--- src/rtl/ifq_pkg.sv ---
// Shared types for the instruction fetch queue: FSM states, queue entry layout, default sizes.
package ifq_pkg;
  localparam int IFQ_XLEN  = 32;
  localparam int IFQ_DEPTH = 4;
  localparam int IFQ_PTR_W = $clog2(IFQ_DEPTH);

  typedef enum logic {FETCH, DRAIN} ifq_state_e;

  typedef struct packed {
    logic [IFQ_XLEN-1:0] data;
    logic [IFQ_XLEN-1:0] pc;
  } ifq_entry_t;
endpackage

--- src/rtl/ifq_fifo.sv ---
// Prefetch FIFO of {data, pc} entries; flush wins over push/pop.
module ifq_fifo
  import ifq_pkg::*;
#(
  parameter int DEPTH = IFQ_DEPTH,
  localparam int PTR_W = $clog2(DEPTH)
) (
  input  logic             clk,
  input  logic             reset,
  input  logic             push,
  input  ifq_entry_t       din,
  input  logic             pop,
  input  logic             flush,
  output ifq_entry_t       dout,
  output logic             full,
  output logic             empty,
  output logic [PTR_W:0]   count
);
  ifq_entry_t       mem [DEPTH];
  logic [PTR_W-1:0] rd_ptr, wr_ptr;
  logic             rd;

  assign rd    = pop && !empty;
  assign full  = count == (PTR_W+1)'(DEPTH);
  assign empty = count == '0;
  assign dout  = mem[rd_ptr];

  always_ff @(posedge clk or negedge reset) begin
    if (!reset) begin
      rd_ptr <= '0;
      wr_ptr <= '0;
      count  <= '0;
    end else if (flush) begin
      rd_ptr <= '0;
      wr_ptr <= '0;
      count  <= '0;
    end else begin
      if (push) wr_ptr <= wr_ptr + 1'b1;
      if (rd)   rd_ptr <= rd_ptr + 1'b1;
      count <= count + (PTR_W+1)'(push) - (PTR_W+1)'(rd);
    end
  end

  // Storage needs no reset: a slot is only read after it was written.
  always_ff @(posedge clk) begin
    if (!flush && push) mem[wr_ptr] <= din;
  end
endmodule

--- src/rtl/ifetch_queue.sv ---
// Fetch front end: PC, credit-limited imem requests, redirect flush/drain, prefetch queue.
// Define IFQ_BYPASS_EN to forward a response straight to decode when the queue is empty.
module ifetch_queue
  import ifq_pkg::*;
#(
  parameter int              XLEN     = IFQ_XLEN,
  parameter int              DEPTH    = IFQ_DEPTH,
  parameter logic [XLEN-1:0] RESET_PC = '0
) (
  input  logic            clk,
  input  logic            reset,
  output logic            imem_req_valid,
  input  logic            imem_req_ready,
  output logic [XLEN-1:0] imem_req_addr,
  input  logic            imem_rsp_valid,
  input  logic [XLEN-1:0] imem_rsp_data,
  input  logic            redirect_valid,
  input  logic [XLEN-1:0] redirect_pc,
  output logic            inst_valid,
  input  logic            inst_ready,
  output logic [XLEN-1:0] inst_data,
  output logic [XLEN-1:0] inst_pc,
  output logic [XLEN-1:0] inst_pcplus4
);
  localparam int PTR_W = $clog2(DEPTH);
  localparam int CW    = PTR_W + 2;

  ifq_state_e      state, state_nx;
  logic [XLEN-1:0] pc, pc_nx, rsp_pc, rsp_pc_nx, base, tgt, addr_nx;
  logic [CW-1:0]   outst, outst_nx, drop, drop_nx, count_nx;
  logic [PTR_W:0]  count;
  logic            full, empty, accept, hold, byp, push, wr, pop, req_nx;
  ifq_entry_t      head, rsp_entry, cur;

  assign tgt       = redirect_pc & ~XLEN'(3);
  assign accept    = imem_req_valid && imem_req_ready;
  assign hold      = imem_req_valid && !imem_req_ready;
  assign rsp_entry = '{data: imem_rsp_data, pc: rsp_pc};

`ifdef IFQ_BYPASS_EN
  assign byp = empty && (state == FETCH) && !redirect_valid && imem_rsp_valid;
`else
  assign byp = 1'b0;
`endif

  assign push     = (state == FETCH) && !redirect_valid && imem_rsp_valid && !(byp && inst_ready);
  assign pop      = !empty && inst_ready && !redirect_valid;
  assign wr       = push && (!full || pop);
  assign outst_nx = outst + CW'(accept) - CW'(imem_rsp_valid);
  assign count_nx = redirect_valid ? '0 : CW'(count) + CW'(wr) - CW'(pop);

  always_comb begin
    state_nx  = state;
    drop_nx   = drop;
    rsp_pc_nx = rsp_pc;
    base      = redirect_valid ? tgt : pc;
    if (redirect_valid)                              rsp_pc_nx = tgt;
    else if (state == FETCH && imem_rsp_valid)       rsp_pc_nx = rsp_pc + XLEN'(4);
    case (state)
      FETCH: if (redirect_valid) begin
        drop_nx = outst_nx;
        // A held stale request must also be drained even if nothing is in flight yet.
        if (outst_nx != '0 || hold) state_nx = DRAIN;
      end
      DRAIN: begin
        drop_nx = drop + CW'(accept) - CW'(imem_rsp_valid);
        if (drop_nx == '0 && !hold) state_nx = FETCH;
      end
      default: state_nx = FETCH;
    endcase
    req_nx  = hold || (state_nx == FETCH && (count_nx + outst_nx) < CW'(DEPTH));
    addr_nx = hold ? imem_req_addr : base;
    pc_nx   = (req_nx && !hold) ? base + XLEN'(4) : base;
  end

  always_ff @(posedge clk or negedge reset) begin
    if (!reset) begin
      state          <= FETCH;
      pc             <= RESET_PC;
      rsp_pc         <= RESET_PC;
      outst          <= '0;
      drop           <= '0;
      imem_req_valid <= 1'b0;
      imem_req_addr  <= '0;
    end else begin
      state          <= state_nx;
      pc             <= pc_nx;
      rsp_pc         <= rsp_pc_nx;
      outst          <= outst_nx;
      drop           <= drop_nx;
      imem_req_valid <= req_nx;
      imem_req_addr  <= addr_nx;
    end
  end

  ifq_fifo #(.DEPTH(DEPTH)) u_fifo (
    .clk   (clk),
    .reset (reset),
    .push  (wr),
    .din   (rsp_entry),
    .pop   (pop),
    .flush (redirect_valid),
    .dout  (head),
    .full  (full),
    .empty (empty),
    .count (count)
  );

  always_comb begin
    cur = head;
    if (empty) cur = byp ? rsp_entry : '0;
  end

  assign inst_valid   = !empty || byp;
  assign inst_data    = cur.data;
  assign inst_pc      = cur.pc;
  assign inst_pcplus4 = inst_valid ? cur.pc + XLEN'(4) : '0;
endmodule

--- config.mk ---
export PLATFORM = ihp-sg13g2
export DESIGN_NAME = ifetch_queue
export DESIGN_NICKNAME = d
export VERILOG_FILES = /design/src/rtl/ifq_pkg.sv /design/src/rtl/ifq_fifo.sv /design/src/rtl/ifetch_queue.sv
export SDC_FILE = /design/constraint.sdc
export NUM_CORES = 1
export LEC_CHECK = 0
export ABC_AREA = 1
export ABC_CLOCK_PERIOD_IN_PS = 6600
export BUFFER_PORTS_ARGS = -buffer_cell sg13g2_buf_2
export CAP_MARGIN = 20
export CORE_ASPECT_RATIO = 1.4
export CORE_MARGIN = 20
export CORE_UTILIZATION = 40
export DETAILED_ROUTE_END_ITERATION = 16
export PLACE_DENSITY = 0.63
export SETUP_SLACK_MARGIN = 0.4
export SYNTH_ARGS = -nofsm -noshare
export SYNTH_HDL_FRONTEND = slang
export SYNTH_HIERARCHICAL = 1
export SYNTH_SLANG_ARGS = --single-unit
export TNS_END_PERCENT = 10
--- constraint.sdc ---
create_clock -name clk -period 6.6 [get_ports clk]
set_input_delay 0.33 -clock clk [delete_from_list [all_inputs] [get_ports clk]]
set_output_delay 0.33 -clock clk [all_outputs]
set_load 0.05 [all_outputs]
# Word level (Yosys, flattened, before mapping)
# Memory sizes are Yosys's and may differ from the RTL's.
# Index checks and enable logic that the tools add are counted.
# Widths: inputs -> output; s select.
dict set report totals {
  ff_bits 113
  mem_bits_rw 256
  in_bits 70
  out_inout_bits 130
  mem_count 1
}
dict set report op_classes {
  add_sub_neg 14
  order_cmp 1
  n_eq_ne 2
  muxes 20
  bitwise_logic 2
  n_reduce_logical 27
}
# name words word_bits rd rd_clocked_by_memory_dff write_ports line
set mem_list {}
lappend mem_list {u_fifo.mem 4 64 1 0 1 ifq_fifo.sv:19} ;# ifq_entry_t mem [DEPTH];
# operator n
set op_table {}
lappend op_table {{$mux 32} 5}
lappend op_table {{$add 32x3->32 const B} 3}
lappend op_table {{$mux 64} 1}
lappend op_table {{$logic_and 1x1->1} 13}
lappend op_table {{$sub 4x1->4} 3}
lappend op_table {{$add 4x1->4} 2}
lappend op_table {{$mux 2} 4}
lappend op_table {{$mux 4} 2}
lappend op_table {{$pmux 4 s2} 1}
lappend op_table {{$reduce_bool 2->1} 3}
lappend op_table {{$logic_not 1->1} 5}
lappend op_table {{$mux 1} 5}
lappend op_table {{$add 2x1->2 const B} 2}
lappend op_table {{$add 3x1->4} 1}
lappend op_table {{$add 4x4->4} 1}
lappend op_table {{$logic_not 4->1} 1}
lappend op_table {{$lt 4x3->1 const B} 1}
lappend op_table {{$reduce_bool 4->1} 1}
lappend op_table {{$add 3x1->3} 1}
lappend op_table {{$eq 3x3->1 const B} 1}
lappend op_table {{$logic_not 3->1} 1}
lappend op_table {{$logic_or 1x1->1} 3}
lappend op_table {{$mux 3} 1}
lappend op_table {{$sub 3x1->3} 1}
lappend op_table {{other kinds (3)} 4}

# Longest topological paths before layout
# Gate-level depths: netlist (run 1).
dict set report logic_depth {
  word_depth 15
  ltp_mapped 26
  mapped_depth_nobuf 24
}

# Hierarchy
# Netlist (run 1), hierarchy kept.
# module n_inst cells_per_inst area_per_inst_um2 seq_area_each_um2
set modules_own_cells {}
lappend modules_own_cells {ifq_fifo 1 1308 21774.0 12884.1}
lappend modules_own_cells {ifetch_queue 1 768 11261.5 5094.8}

# Least setup slack after synthesis (run 1)
# No wires, ideal clock.
dict set report synth_path {
  kind {reg2out}
  start {reg u_fifo.rd_ptr[0]}
  end {out inst_pcplus4[31]}
  arrival_time_ns 3.224
  slack_ns 3.046
  stages_incl_launch_ff 24
  n_path_buf 3
  path_cell_list {dfrbpq_1 buf_2 inv_1 buf_2 buf_2 nand2_1 a22oi_1 nor2b_1 nand2_2 nor2_2 nand2_2 nor2_1 nand2_2 nor2_2 nand3_1 nor3_1 nand3_1 nor3_2 nand3_1 nor3_2 nand2_1 nor3_2 nand3_1 xnor2_1}
}
# item line
set synth_rtl {}
lappend synth_rtl {{from (decl)} ifq_fifo.sv:20} ;# logic [PTR_W-1:0] rd_ptr, wr_ptr;
lappend synth_rtl {{from (signal assigned)} ifq_fifo.sv:39} ;# if (rd) rd_ptr <= rd_ptr + 1'b1;
lappend synth_rtl {{to (decl)} ifetch_queue.sv:23} ;# output logic [XLEN-1:0] inst_pcplus4

==> impl_metrics.env, run 1 <==
export IMPL_die_h_um=380.1
export IMPL_die_area_um2=107500
export IMPL_drc=0
export IMPL_dr_pass1_iters=4
export IMPL_fin_crit_sh_pct=69.67
export IMPL_cts_num_sinks=367
export IMPL_post_cts_repair_setup_buffers=0
export IMPL_hpwl_um=51080
export IMPL_fin_tns_setup_ns=0
export IMPL_drt_iter0_markers=622
export IMPL_hold_viol=0
export IMPL_syn_inst=2076
export IMPL_port_buffers=197
export IMPL_ctsHtreeMaxLevel=3
export IMPL_powerDensity_nw_per_um2=158.8
export IMPL_synthDistinctLibCells=35
export IMPL_hold_depth=2
export IMPL_grt_max_degree=9
export IMPL_finalClockSkew_ns=0.007037
export IMPL_areaGrowthSynthToFinish_pct=18.84
export IMPL_final_antenna_net_count=0
export IMPL_die_x_um=282.9
export IMPL_grtUsagemetal2_pct=19.25
export IMPL_crit_path_top_delay_cell="nor3_2"
export IMPL_gr_usage_metal4_pct=0.08032
export IMPL_layout_commonest_cell="nand2_1"
export IMPL_crit_cells=25
export IMPL_fillers=4857
export IMPL_grt_usage_pct=7.884
export IMPL_layout_min_cycle_time_ns=4.598
export IMPL_worst_ir_drop_vdd_uv=3176
export IMPL_drv_fanout=0
export IMPL_fin_nets=2715
export IMPL_numCtsBuffers=55
export IMPL_avgSynthCellArea_um2=15.91
export IMPL_yosys_area_top_type="dfrbpq_1"
export IMPL_grt_pass1_vias=15620
export IMPL_end_kind="output port"
export IMPL_dr_total_vias=14990
export IMPL_use_metal3_pct=12.87
export IMPL_rows=89
export IMPL_p_leak_uw=2.831
export IMPL_synth_seq_cells=367
export IMPL_reg2regPathDepth=23
export IMPL_syn_area_um2=33040
export IMPL_place_gp_congestion=0.5346
export IMPL_cts_root_buf="buf_16"
export IMPL_yosysTopAreaCellShare_pct=54.42
export IMPL_wirelength_um=65320
export IMPL_grt_pass1_wl_um=102100
export IMPL_setup_violations=0
export IMPL_rsz0062_at_grt="no"
export IMPL_max_cap_viol_count=0
export IMPL_antenna_found_initial=0
export IMPL_yosys_warnings=4
export IMPL_relSlewSlack_pct=75.16
export IMPL_mostFrequentLayoutCells="nand2_1, dfrbpq_1, o21ai_1"
export IMPL_clock_latency_ns=0.28
export IMPL_vias_per_cell=5.664
export IMPL_status="finished, final reports clean"
export IMPL_top_usage_layer="Metal2"
export IMPL_hold_buffers=0
export IMPL_fmax_mhz=217.5
export IMPL_worstPathArrival_ns=4.27
export IMPL_ctsResizeCount=0
export IMPL_dr_wl_metal4_um=1219
export IMPL_cp_max_fo=8
export IMPL_path_delay_family="simple AND/OR/NAND/NOR gates"
export IMPL_ys_top_cells_by_area="dfrbpq_1, nand2_1, o21ai_1"
export IMPL_fp_coreArea_um2=81550
export IMPL_antenna_cells_inserted=0
export IMPL_hold_class="in2reg"
export IMPL_route_metal3_wl_um=29760
export IMPL_wl_per_cell_um=24.69
export IMPL_power_uw=6234
export IMPL_cts_clk_slew_worst_paths_ns=0.03
export IMPL_cts_tree="built"
export IMPL_seq_area_frac_synth_pct=54.42
export IMPL_start_util_pct=40.51
export IMPL_cp_data_required_time_ns=6.27
export IMPL_routedLengthmetal2_um=34340
export IMPL_cp_slowest_stage_delay_ns=0.27
export IMPL_crit_type="reg2out"
export IMPL_boundaryPins=200
export IMPL_drv_slew=0
export IMPL_worst_pin_slew_ns=0.6229
export IMPL_nWellTaps=0
export IMPL_drive_gt1_share_pct=11.26
export IMPL_clock_path_buffers=3
export IMPL_overflow=0
export IMPL_path_buf_inv=4
export IMPL_start_kind="flip-flop"
synthesized netlist by cell type:
cell type  count
nand4_1        7
nor3_1        15
a221oi_1       1
xor2_1        12
or3_1          1
tielo          1
nor2_2         3
nand2b_2       2
nor4_1         5
a22oi_1       78
nand2_1      471
nor2b_2        2
dfrbpq_1     367
mux2_1        30
nand3_1       39
inv_1        172
a21o_1         2
inv_8          1
tiehi          1
nor3_2        13
buf_4         49
buf_8          2
inv_2          5
nor2b_1       53
inv_4          1
nand3b_1      10
or2_2          1
nand2_2       16
a21oi_1      211
o21ai_1      302
buf_2         28
nor2_1        67
xnor2_1       47
buf_1         53
nand2b_1       8
worst register-to-register path, delay by kind of cell, from the launching register on:
| family | cells | stage delay (ns) |
|---|---|---|
| buffers and inverters | 5 | 0.51 |
| DFF | 1 | 0.27 |
| and+or+nand+nor | 15 | 2.25 |
| xor gates and xnor gates | 3 | 0.37 |
metrics by stage:
step	instances	setup slack, ns	util, %	cell area [um^2]	hold slack, ns
floorplan	2332	3.046	-	34900	0.2555
global placement	2588	2.285	44.97	36670	0.2638
detailed placement	2588	2.078	44.97	36670	0.2684
CTS	2646	1.734	48.15	39260	0.2081
global route	2646	1.319	48.15	39260	0.2081
finish	2646	2.002	48.15	39260	0.2422
registers in the layout, indices dropped and copies added, names as in the netlist:
register / cells
drop: 4
imem_req_valid: 1
pc: 32
rsp_pc: 30
u_fifo/rd_ptr: 2
state: 1
outst: 4
imem_req_addr: 32
u_fifo/wr_ptr: 2
u_fifo/mem: 256
u_fifo/count: 3
final timing paths:
| kind | end | start | slack, ns |
|---|---|---|---|
| max | inst_pcplus4[31] | u_fifo/rd_ptr[1] | 2.00 |
| min reg2reg | pc[1] | pc[1] | 0.27 |
| max reg2reg | pc[30] | u_fifo/count[2] | 3.08 |
| max in group asynchronous | drop[3] | reset | 5.26 |
| min | u_fifo/count[0] | redirect_valid | 0.24 |
| min in group asynchronous | imem_req_addr[22] | reset | 0.30 |
layer usage:
metal	share of wire, %	up-vias
Metal4	1.9	0
Metal1	-	8046
Metal5	0	-
Metal3	46	197
Metal2	53	6743
power breakdown:
group | switching [uW] | internal, uW
combinational | 484 | 305
clock | 662 | 1260
sequential | 109 | 3420
area by class of cell:
type                    count  area (um^2)  share of cell area [%]
multi-input cells        1396        12650                   32.21
clock buffers              57         2586                   6.585
flip-flops and latches    367        17980                   45.79
clock inverters             1        5.443                 0.01386
inverters                 179         1002                   2.551
tie cells                 258         1872                   4.769
repair buffers            388         3173                   8.082
logic make-up (layout without fill, tap and decap cells):
group                  Yosys count  count (layout)  share of synthesized area [%]
AO/OA/AOI/OAI                  594             594                          16.77
flip-flops                     367             367                          54.42
buffers and inverters          311             625                          7.261
other                            2             258                        0.04394
multiplexers                    30              30                          1.648
XOR/XNOR                        59              59                          2.592
AND/OR/NAND/NOR                713             713                          17.26
(Power assumes the default switching activity.)
==> run 2: changes to the inputs <==
ABC_AREA = 0   (was 1)
ABC_CLOCK_PERIOD_IN_PS = 4600   (was 6600)
clock period = 4.6 ns   (was 6.6 ns; I/O delays follow)
==> impl_metrics.env, run 2 <==
export IMPL_start_util_pct=40.72
export IMPL_cp_cell_sequence="buf_1, buf_1, mux4_1, and3_1, nand4_1, nor4_2, nand4_1, nor2_2, and2_1, nand2_1, xor2_1, nor2_1, buf_2"
export IMPL_drc=0
export IMPL_seqPwrFrac_pct=55.4
export IMPL_mostFrequentLayoutCells="dfrbpq_1, mux2_1, tiehi"
export IMPL_largest_reg_flops=256
export IMPL_cts_num_sinks=367
export IMPL_die_x_um=287.1
export IMPL_worst_ir_drop_vdd_uv=8788
export IMPL_drv_slew=0
export IMPL_fin_util_pct=47.11
export IMPL_areaGrowthSynthToFinish_pct=15.69
export IMPL_worst_pin_slew_ns=0.4773
export IMPL_route_metal3_wl_um=29550
export IMPL_dr_pass1_iters=5
export IMPL_drt_iter0_markers=473
export IMPL_grt_max_degree=9
export IMPL_fin_crit_sh_pct=76.89
export IMPL_nWellTaps=0
export IMPL_cts_root_buf="buf_16"
export IMPL_synth_most_common_cell="dfrbpq_1"
export IMPL_synth_seq_cells=367
export IMPL_setup_violations=0
export IMPL_drv_fanout=0
export IMPL_antenna_cells_inserted=0
export IMPL_crit_path_top_delay_cell="buf_1"
export IMPL_fin_nets=2116
export IMPL_antenna_found_initial=0
export IMPL_rows=90
export IMPL_status="finished, final reports clean"
export IMPL_placed_area_um2=36950
export IMPL_relSlewSlack_pct=80.96
export IMPL_clock_path_buffers=3
export IMPL_grt_usage_pct=7.242
export IMPL_finalClockSkew_ns=0.006254
export IMPL_layout_commonest_cell="dfrbpq_1"
export IMPL_place_gp_congestion=0.5190
export IMPL_grt_pass1_wl_um=94510
export IMPL_ctsHtreeMaxLevel=3
export IMPL_synthDistinctLibCells=41
export IMPL_hpwl_um=47160
export IMPL_yosys_top_cells_count="dfrbpq_1, mux2_1, nand2_1, nor2b_1, mux4_1"
export IMPL_overflow=0
export IMPL_fp_coreArea_um2=83930
export IMPL_layout_min_cycle_time_ns=3.537
export IMPL_reg_largest_list="u_fifo/mem: 256 flops, imem_req_addr: 32 flops, pc: 32 flops"
export IMPL_switching_share_pct=19.47
export IMPL_seq_area_frac_synth_pct=52.60
export IMPL_end_kind="output port"
export IMPL_r2r_slack_ns=1.77
export IMPL_cp_max_fo=8
export IMPL_numCtsBuffers=55
export IMPL_worstPathArrival_ns=3.31
export IMPL_cts_tree="built"
export IMPL_vias_per_cell=5.914
export IMPL_avgSynthCellArea_um2=22.71
export IMPL_die_area_um2=110800
export IMPL_syn_area_um2=34180
export IMPL_crit_type="reg2out"
export IMPL_wirelength_um=60830
export IMPL_cp_slowest_stage_delay_ns=0.39
export IMPL_syn_inst=1505
export IMPL_hold_class="in2reg"
export IMPL_final_area_um2=39540
export IMPL_cp_data_required_time_ns=4.37
export IMPL_cts_clk_slew_worst_paths_ns=0.02
export IMPL_yosys_warnings=4
export IMPL_die_h_um=385.9
export IMPL_p_switching_uw=1796
export IMPL_routedLengthmetal2_um=30420
export IMPL_fin_tns_setup_ns=0
export IMPL_ctsResizeCount=0
export IMPL_path_buf_inv=3
export IMPL_clkPwrFrac_pct=29.8
export IMPL_grt_pass1_vias=13390
export IMPL_dr_wl_metal4_um=861
export IMPL_start_kind="flip-flop"
export IMPL_fmax_mhz=282.7
export IMPL_max_cap_viol_count=0
export IMPL_wl_per_cell_um=29.72
export IMPL_post_cts_repair_setup_buffers=0
export IMPL_fin_ws_ns=1.063
export IMPL_path_delay_family="simple AND/OR/NAND/NOR gates"
export IMPL_hold_viol=0
export IMPL_yosys_area_top_type="dfrbpq_1"
export IMPL_boundaryPins=200
export IMPL_share_comb_of_total_power_pct=14.8
export IMPL_yosysTopAreaCellShare_pct=52.60
export IMPL_ys_flop_type="dfrbpq_1"
export IMPL_regMostFlops="u_fifo/mem"
export IMPL_clock_latency_ns=0.28
export IMPL_port_buffers=197
export IMPL_p_leak_uw=3.016
export IMPL_dr_total_vias=12110
export IMPL_ys_top_cells_by_area="dfrbpq_1, mux2_1, mux4_1"
export IMPL_drive_gt1_share_pct=13.34
export IMPL_hold_buffers=0
export IMPL_rsz0062_at_grt="no"
export IMPL_final_antenna_net_count=0
export IMPL_post_place_ws_ns=1.308
export IMPL_intPower_uw=7423
export IMPL_powerDensity_nw_per_um2=233.2
[run 2: stage by stage]
stage	instances	power (uW)	hold WS [ns]
floorplan	1767	6216	0.2559
global placement	1989	6489	0.2657
detailed placement	1989	6520	0.2695
CTS	2047	9282	0.09576
global route	2047	9540	0.09860
finish	2047	9221	0.1405
[run 2: final cells by class]
class / count / area (um^2)
Multi-Input combinational cell: 986 / 14080
Clock buffer: 57 / 2586
Tie cell: 264 / 1916
Timing Repair Buffer: 330 / 2754
Fill cell: 4714 / 44390
Sequential cell: 367 / 17980
Clock inverter: 1 / 5.443
Inverter: 42 / 228.6
[run 2: power groups by stage]
stage	registers [uW]	clock network [uW]	logic [uW]
after floorplan	5170	0	1050
after global placement	5140	0	1350
after detailed placement	5150	0	1370
after CTS	5120	2780	1380
after global routing	5150	2900	1490
final	5110	2740	1360
[run 2: logic make-up (layout without fill, tap and decap cells)]
family                    count (synthesis)  count (layout)  synth area share [%]
and+or+nand+nor                         415             415                 11.15
DFF                                     367             367                 52.60
muxes                                   353             353                 22.49
buffers and inverters                   150             430                 6.179
AOI/OAI and AO/OA                       124             124                 3.556
xor gates and xnor gates                 94              94                 3.992
other                                     2             264               0.04247
[run 2: final timing paths]
| path | from | cells past startpoint | to |
|---|---|---|---|
| hold / removal | redirect_pc[13] | 3 | rsp_pc[13] |
| min in group asynchronous | reset | 1 | imem_req_addr[26] |
| setup / recovery | u_fifo/rd_ptr[0] | 13 | inst_pcplus4[30] |
| max in group asynchronous | reset | 5 | rsp_pc[19] |
| hold reg to reg | pc[0] | 1 | pc[0] |
| setup reg to reg | u_fifo/count[0] | 12 | pc[31] |
[run 2: tightest hold or removal path, delay by kind of cell]
family / cells / cell delay [ns]
AO/OA/AOI/OAI: 1 / 0.04
buffers and inverters: 1 / 0.07
AND/OR/NAND/NOR: 1 / 0.04
[run 2: metal layers]
metal | share of wire [%] | up-vias | global-route usage, %
Metal1 | - | 6504 | -
Metal2 | 50 | 5448 | 16.67
Metal3 | 49 | 154 | 12.62
Metal4 | 1.4 | 0 | 0
Metal5 | 0 | - | 0
==> run 3: changes to the inputs <==
ABC_CLOCK_PERIOD_IN_PS = 3250   (was 4600)
PLACE_DENSITY = 0.65   (was 0.63)
clock period = 3.25 ns   (was 4.6 ns; I/O delays follow)
==> impl_metrics.env, run 3 (synthesis gave the netlist of run 2 again) <==
export IMPL_routedLengthmetal2_um=31480
export IMPL_clock_path_buffers=3
export IMPL_cts_clk_slew_worst_paths_ns=0.02
export IMPL_reg_largest_list="u_fifo/mem: 256 flops, imem_req_addr: 32 flops, pc: 32 flops"
export IMPL_final_antenna_net_count=0
export IMPL_drive_gt1_share_pct=14.33
export IMPL_cp_data_required_time_ns=3.09
export IMPL_start_util_pct=40.72
export IMPL_hold_viol=0
export IMPL_cp_max_fo=8
export IMPL_fp_coreArea_um2=83930
export IMPL_route_metal3_wl_um=30070
export IMPL_status="finished, final reports clean"
export IMPL_rsz0062_at_grt="yes"
export IMPL_vias_per_cell=5.947
export IMPL_place_gp_congestion=0.5188
export IMPL_hold_buffers=0
export IMPL_end_kind="output port"
export IMPL_fin_tns_setup_ns=0
export IMPL_die_area_um2=110800
export IMPL_nWellTaps=0
export IMPL_p_leak_uw=3.003
export IMPL_wirelength_um=62360
export IMPL_fin_ws_ns=0.6147
export IMPL_drv_fanout=0
export IMPL_setup_violations=0
export IMPL_dr_wl_metal4_um=814
export IMPL_drv_slew=0
export IMPL_powerDensity_nw_per_um2=328.4
export IMPL_boundaryPins=200
export IMPL_worstPathArrival_ns=2.47
export IMPL_rows=90
export IMPL_dr_pass1_iters=4
export IMPL_grt_usage_pct=7.386
export IMPL_hpwl_um=48460
export IMPL_drc=0
export IMPL_antenna_found_initial=0
export IMPL_fillers=4713
export IMPL_antenna_cells_inserted=0
export IMPL_regMostFlops="u_fifo/mem"
export IMPL_layout_min_cycle_time_ns=2.635
export IMPL_mostFrequentLayoutCells="dfrbpq_1, mux2_1, tiehi"
export IMPL_cts_root_buf="buf_16"
export IMPL_fin_crit_sh_pct=81.08
export IMPL_ctsHtreeMaxLevel=3
export IMPL_cts_tree="built"
export IMPL_post_place_ws_ns=0.2769
export IMPL_hold_class="in2reg"
export IMPL_placed_cells=1998
export IMPL_finalClockSkew_ns=0.008009
export IMPL_wl_per_cell_um=30.20
export IMPL_fin_nets=2134
export IMPL_overflow=0
export IMPL_fmax_mhz=379.5
export IMPL_numCtsBuffers=55
export IMPL_final_cells=2065
export IMPL_port_buffers=197
export IMPL_max_cap_viol_count=0
export IMPL_placed_area_um2=37050
export IMPL_areaGrowthSynthToFinish_pct=16.31
export IMPL_clock_latency_ns=0.28
export IMPL_dr_total_vias=12280
export IMPL_cts_num_sinks=367
export IMPL_grt_pass1_wl_um=96110
export IMPL_die_x_um=287.1
export IMPL_layout_commonest_cell="dfrbpq_1"
export IMPL_largest_reg_flops=256
export IMPL_relSlewSlack_pct=82.84
export IMPL_worst_pin_slew_ns=0.4303
export IMPL_drt_iter0_markers=447
export IMPL_start_kind="flip-flop"
export IMPL_worst_ir_drop_vdd_uv=3099
export IMPL_final_area_um2=39760
export IMPL_crit_type="reg2out"
export IMPL_grt_pass1_vias=13610
export IMPL_grt_max_degree=9
export IMPL_die_h_um=385.9
==> run 3: cell count changes in the layout (fill, tap and decap cells not counted) <==
cell,previous run,this run
buf_1,132,130
buf_2,198,212
dfrbpq_2,0,2
nor3_2,3,4
dfrbpq_1,367,365
buf_4,0,6
nor3_1,13,12
==> run 3: power by group <==
group          switching, uW  internal, uW
clock                   1320          2550
combinational            945           993
sequential               271          6970
==> run 3: routing by layer <==
layer / share of wire [%] / global-route usage (%)
Metal2: 50 / 16.91
Metal4: 1.3 / 0.1115
Metal3: 48 / 12.86
Metal5: 0 / 0
==> run 3: worst paths after layout <==
| path | endpoint | cells after the start | from | slack (ns) |
|---|---|---|---|---|
| setup / recovery | inst_pcplus4[30] | 13 | u_fifo/rd_ptr[0] | 0.61 |
| hold / removal | rsp_pc[24] | 3 | redirect_pc[24] | 0.08 |
| setup reg to reg | pc[4] | 12 | u_fifo/count[1] | 0.68 |
| hold reg to reg | pc[1] | 1 | pc[1] | 0.28 |
| max in group asynchronous | u_fifo/wr_ptr[1] | 4 | reset | 2.35 |
| min in group asynchronous | imem_req_addr[26] | 1 | reset | 0.11 |
==> run 3: critical path, stage by stage, from the launching register on <==
cell	delay (ns)
dfrbpq_2	0.25
buf_4	0.19
mux4_1	0.23
nand3b_1	0.13
or4_1	0.29
nor4_2	0.16
buf_2	0.14
nand4_1	0.17
nor2_2	0.10
and2_1	0.13
nand2_1	0.07
xor2_1	0.10
nor2_1	0.07
buf_2	0.16
==> run 3: timing repair <==
action,4_1_cts,5_1_grt
gates resized for setup,6,5
endpoints found under the setup margin,8,27
setup buffers,4,5
pin swaps,3,1
==> run 3: cell type report <==
type | instances | area [um^2] | share of cell area (%)
sequential | 367 | 17980 | 45.23
timing repair buffer | 348 | 2954 | 7.430
clock buffer | 57 | 2586 | 6.504
clock inverter | 1 | 5.443 | 0.01369
inverter | 42 | 228.6 | 0.5751
multi-input combinational | 986 | 14080 | 35.43
tie | 264 | 1916 | 4.819
==> run 3: per-stage QoR <==
step | hold WS, ns | total power [uW] | utilization (%)
after floorplan | 0.2559 | 8798 | -
after global placement | 0.2685 | 9171 | 44.14
after detailed placement | 0.2737 | 9220 | 44.14
after CTS | 0.007586 | 13110 | 47.29
after global routing | 0.006235 | 13510 | 47.36
final | 0.07511 | 13060 | 47.36
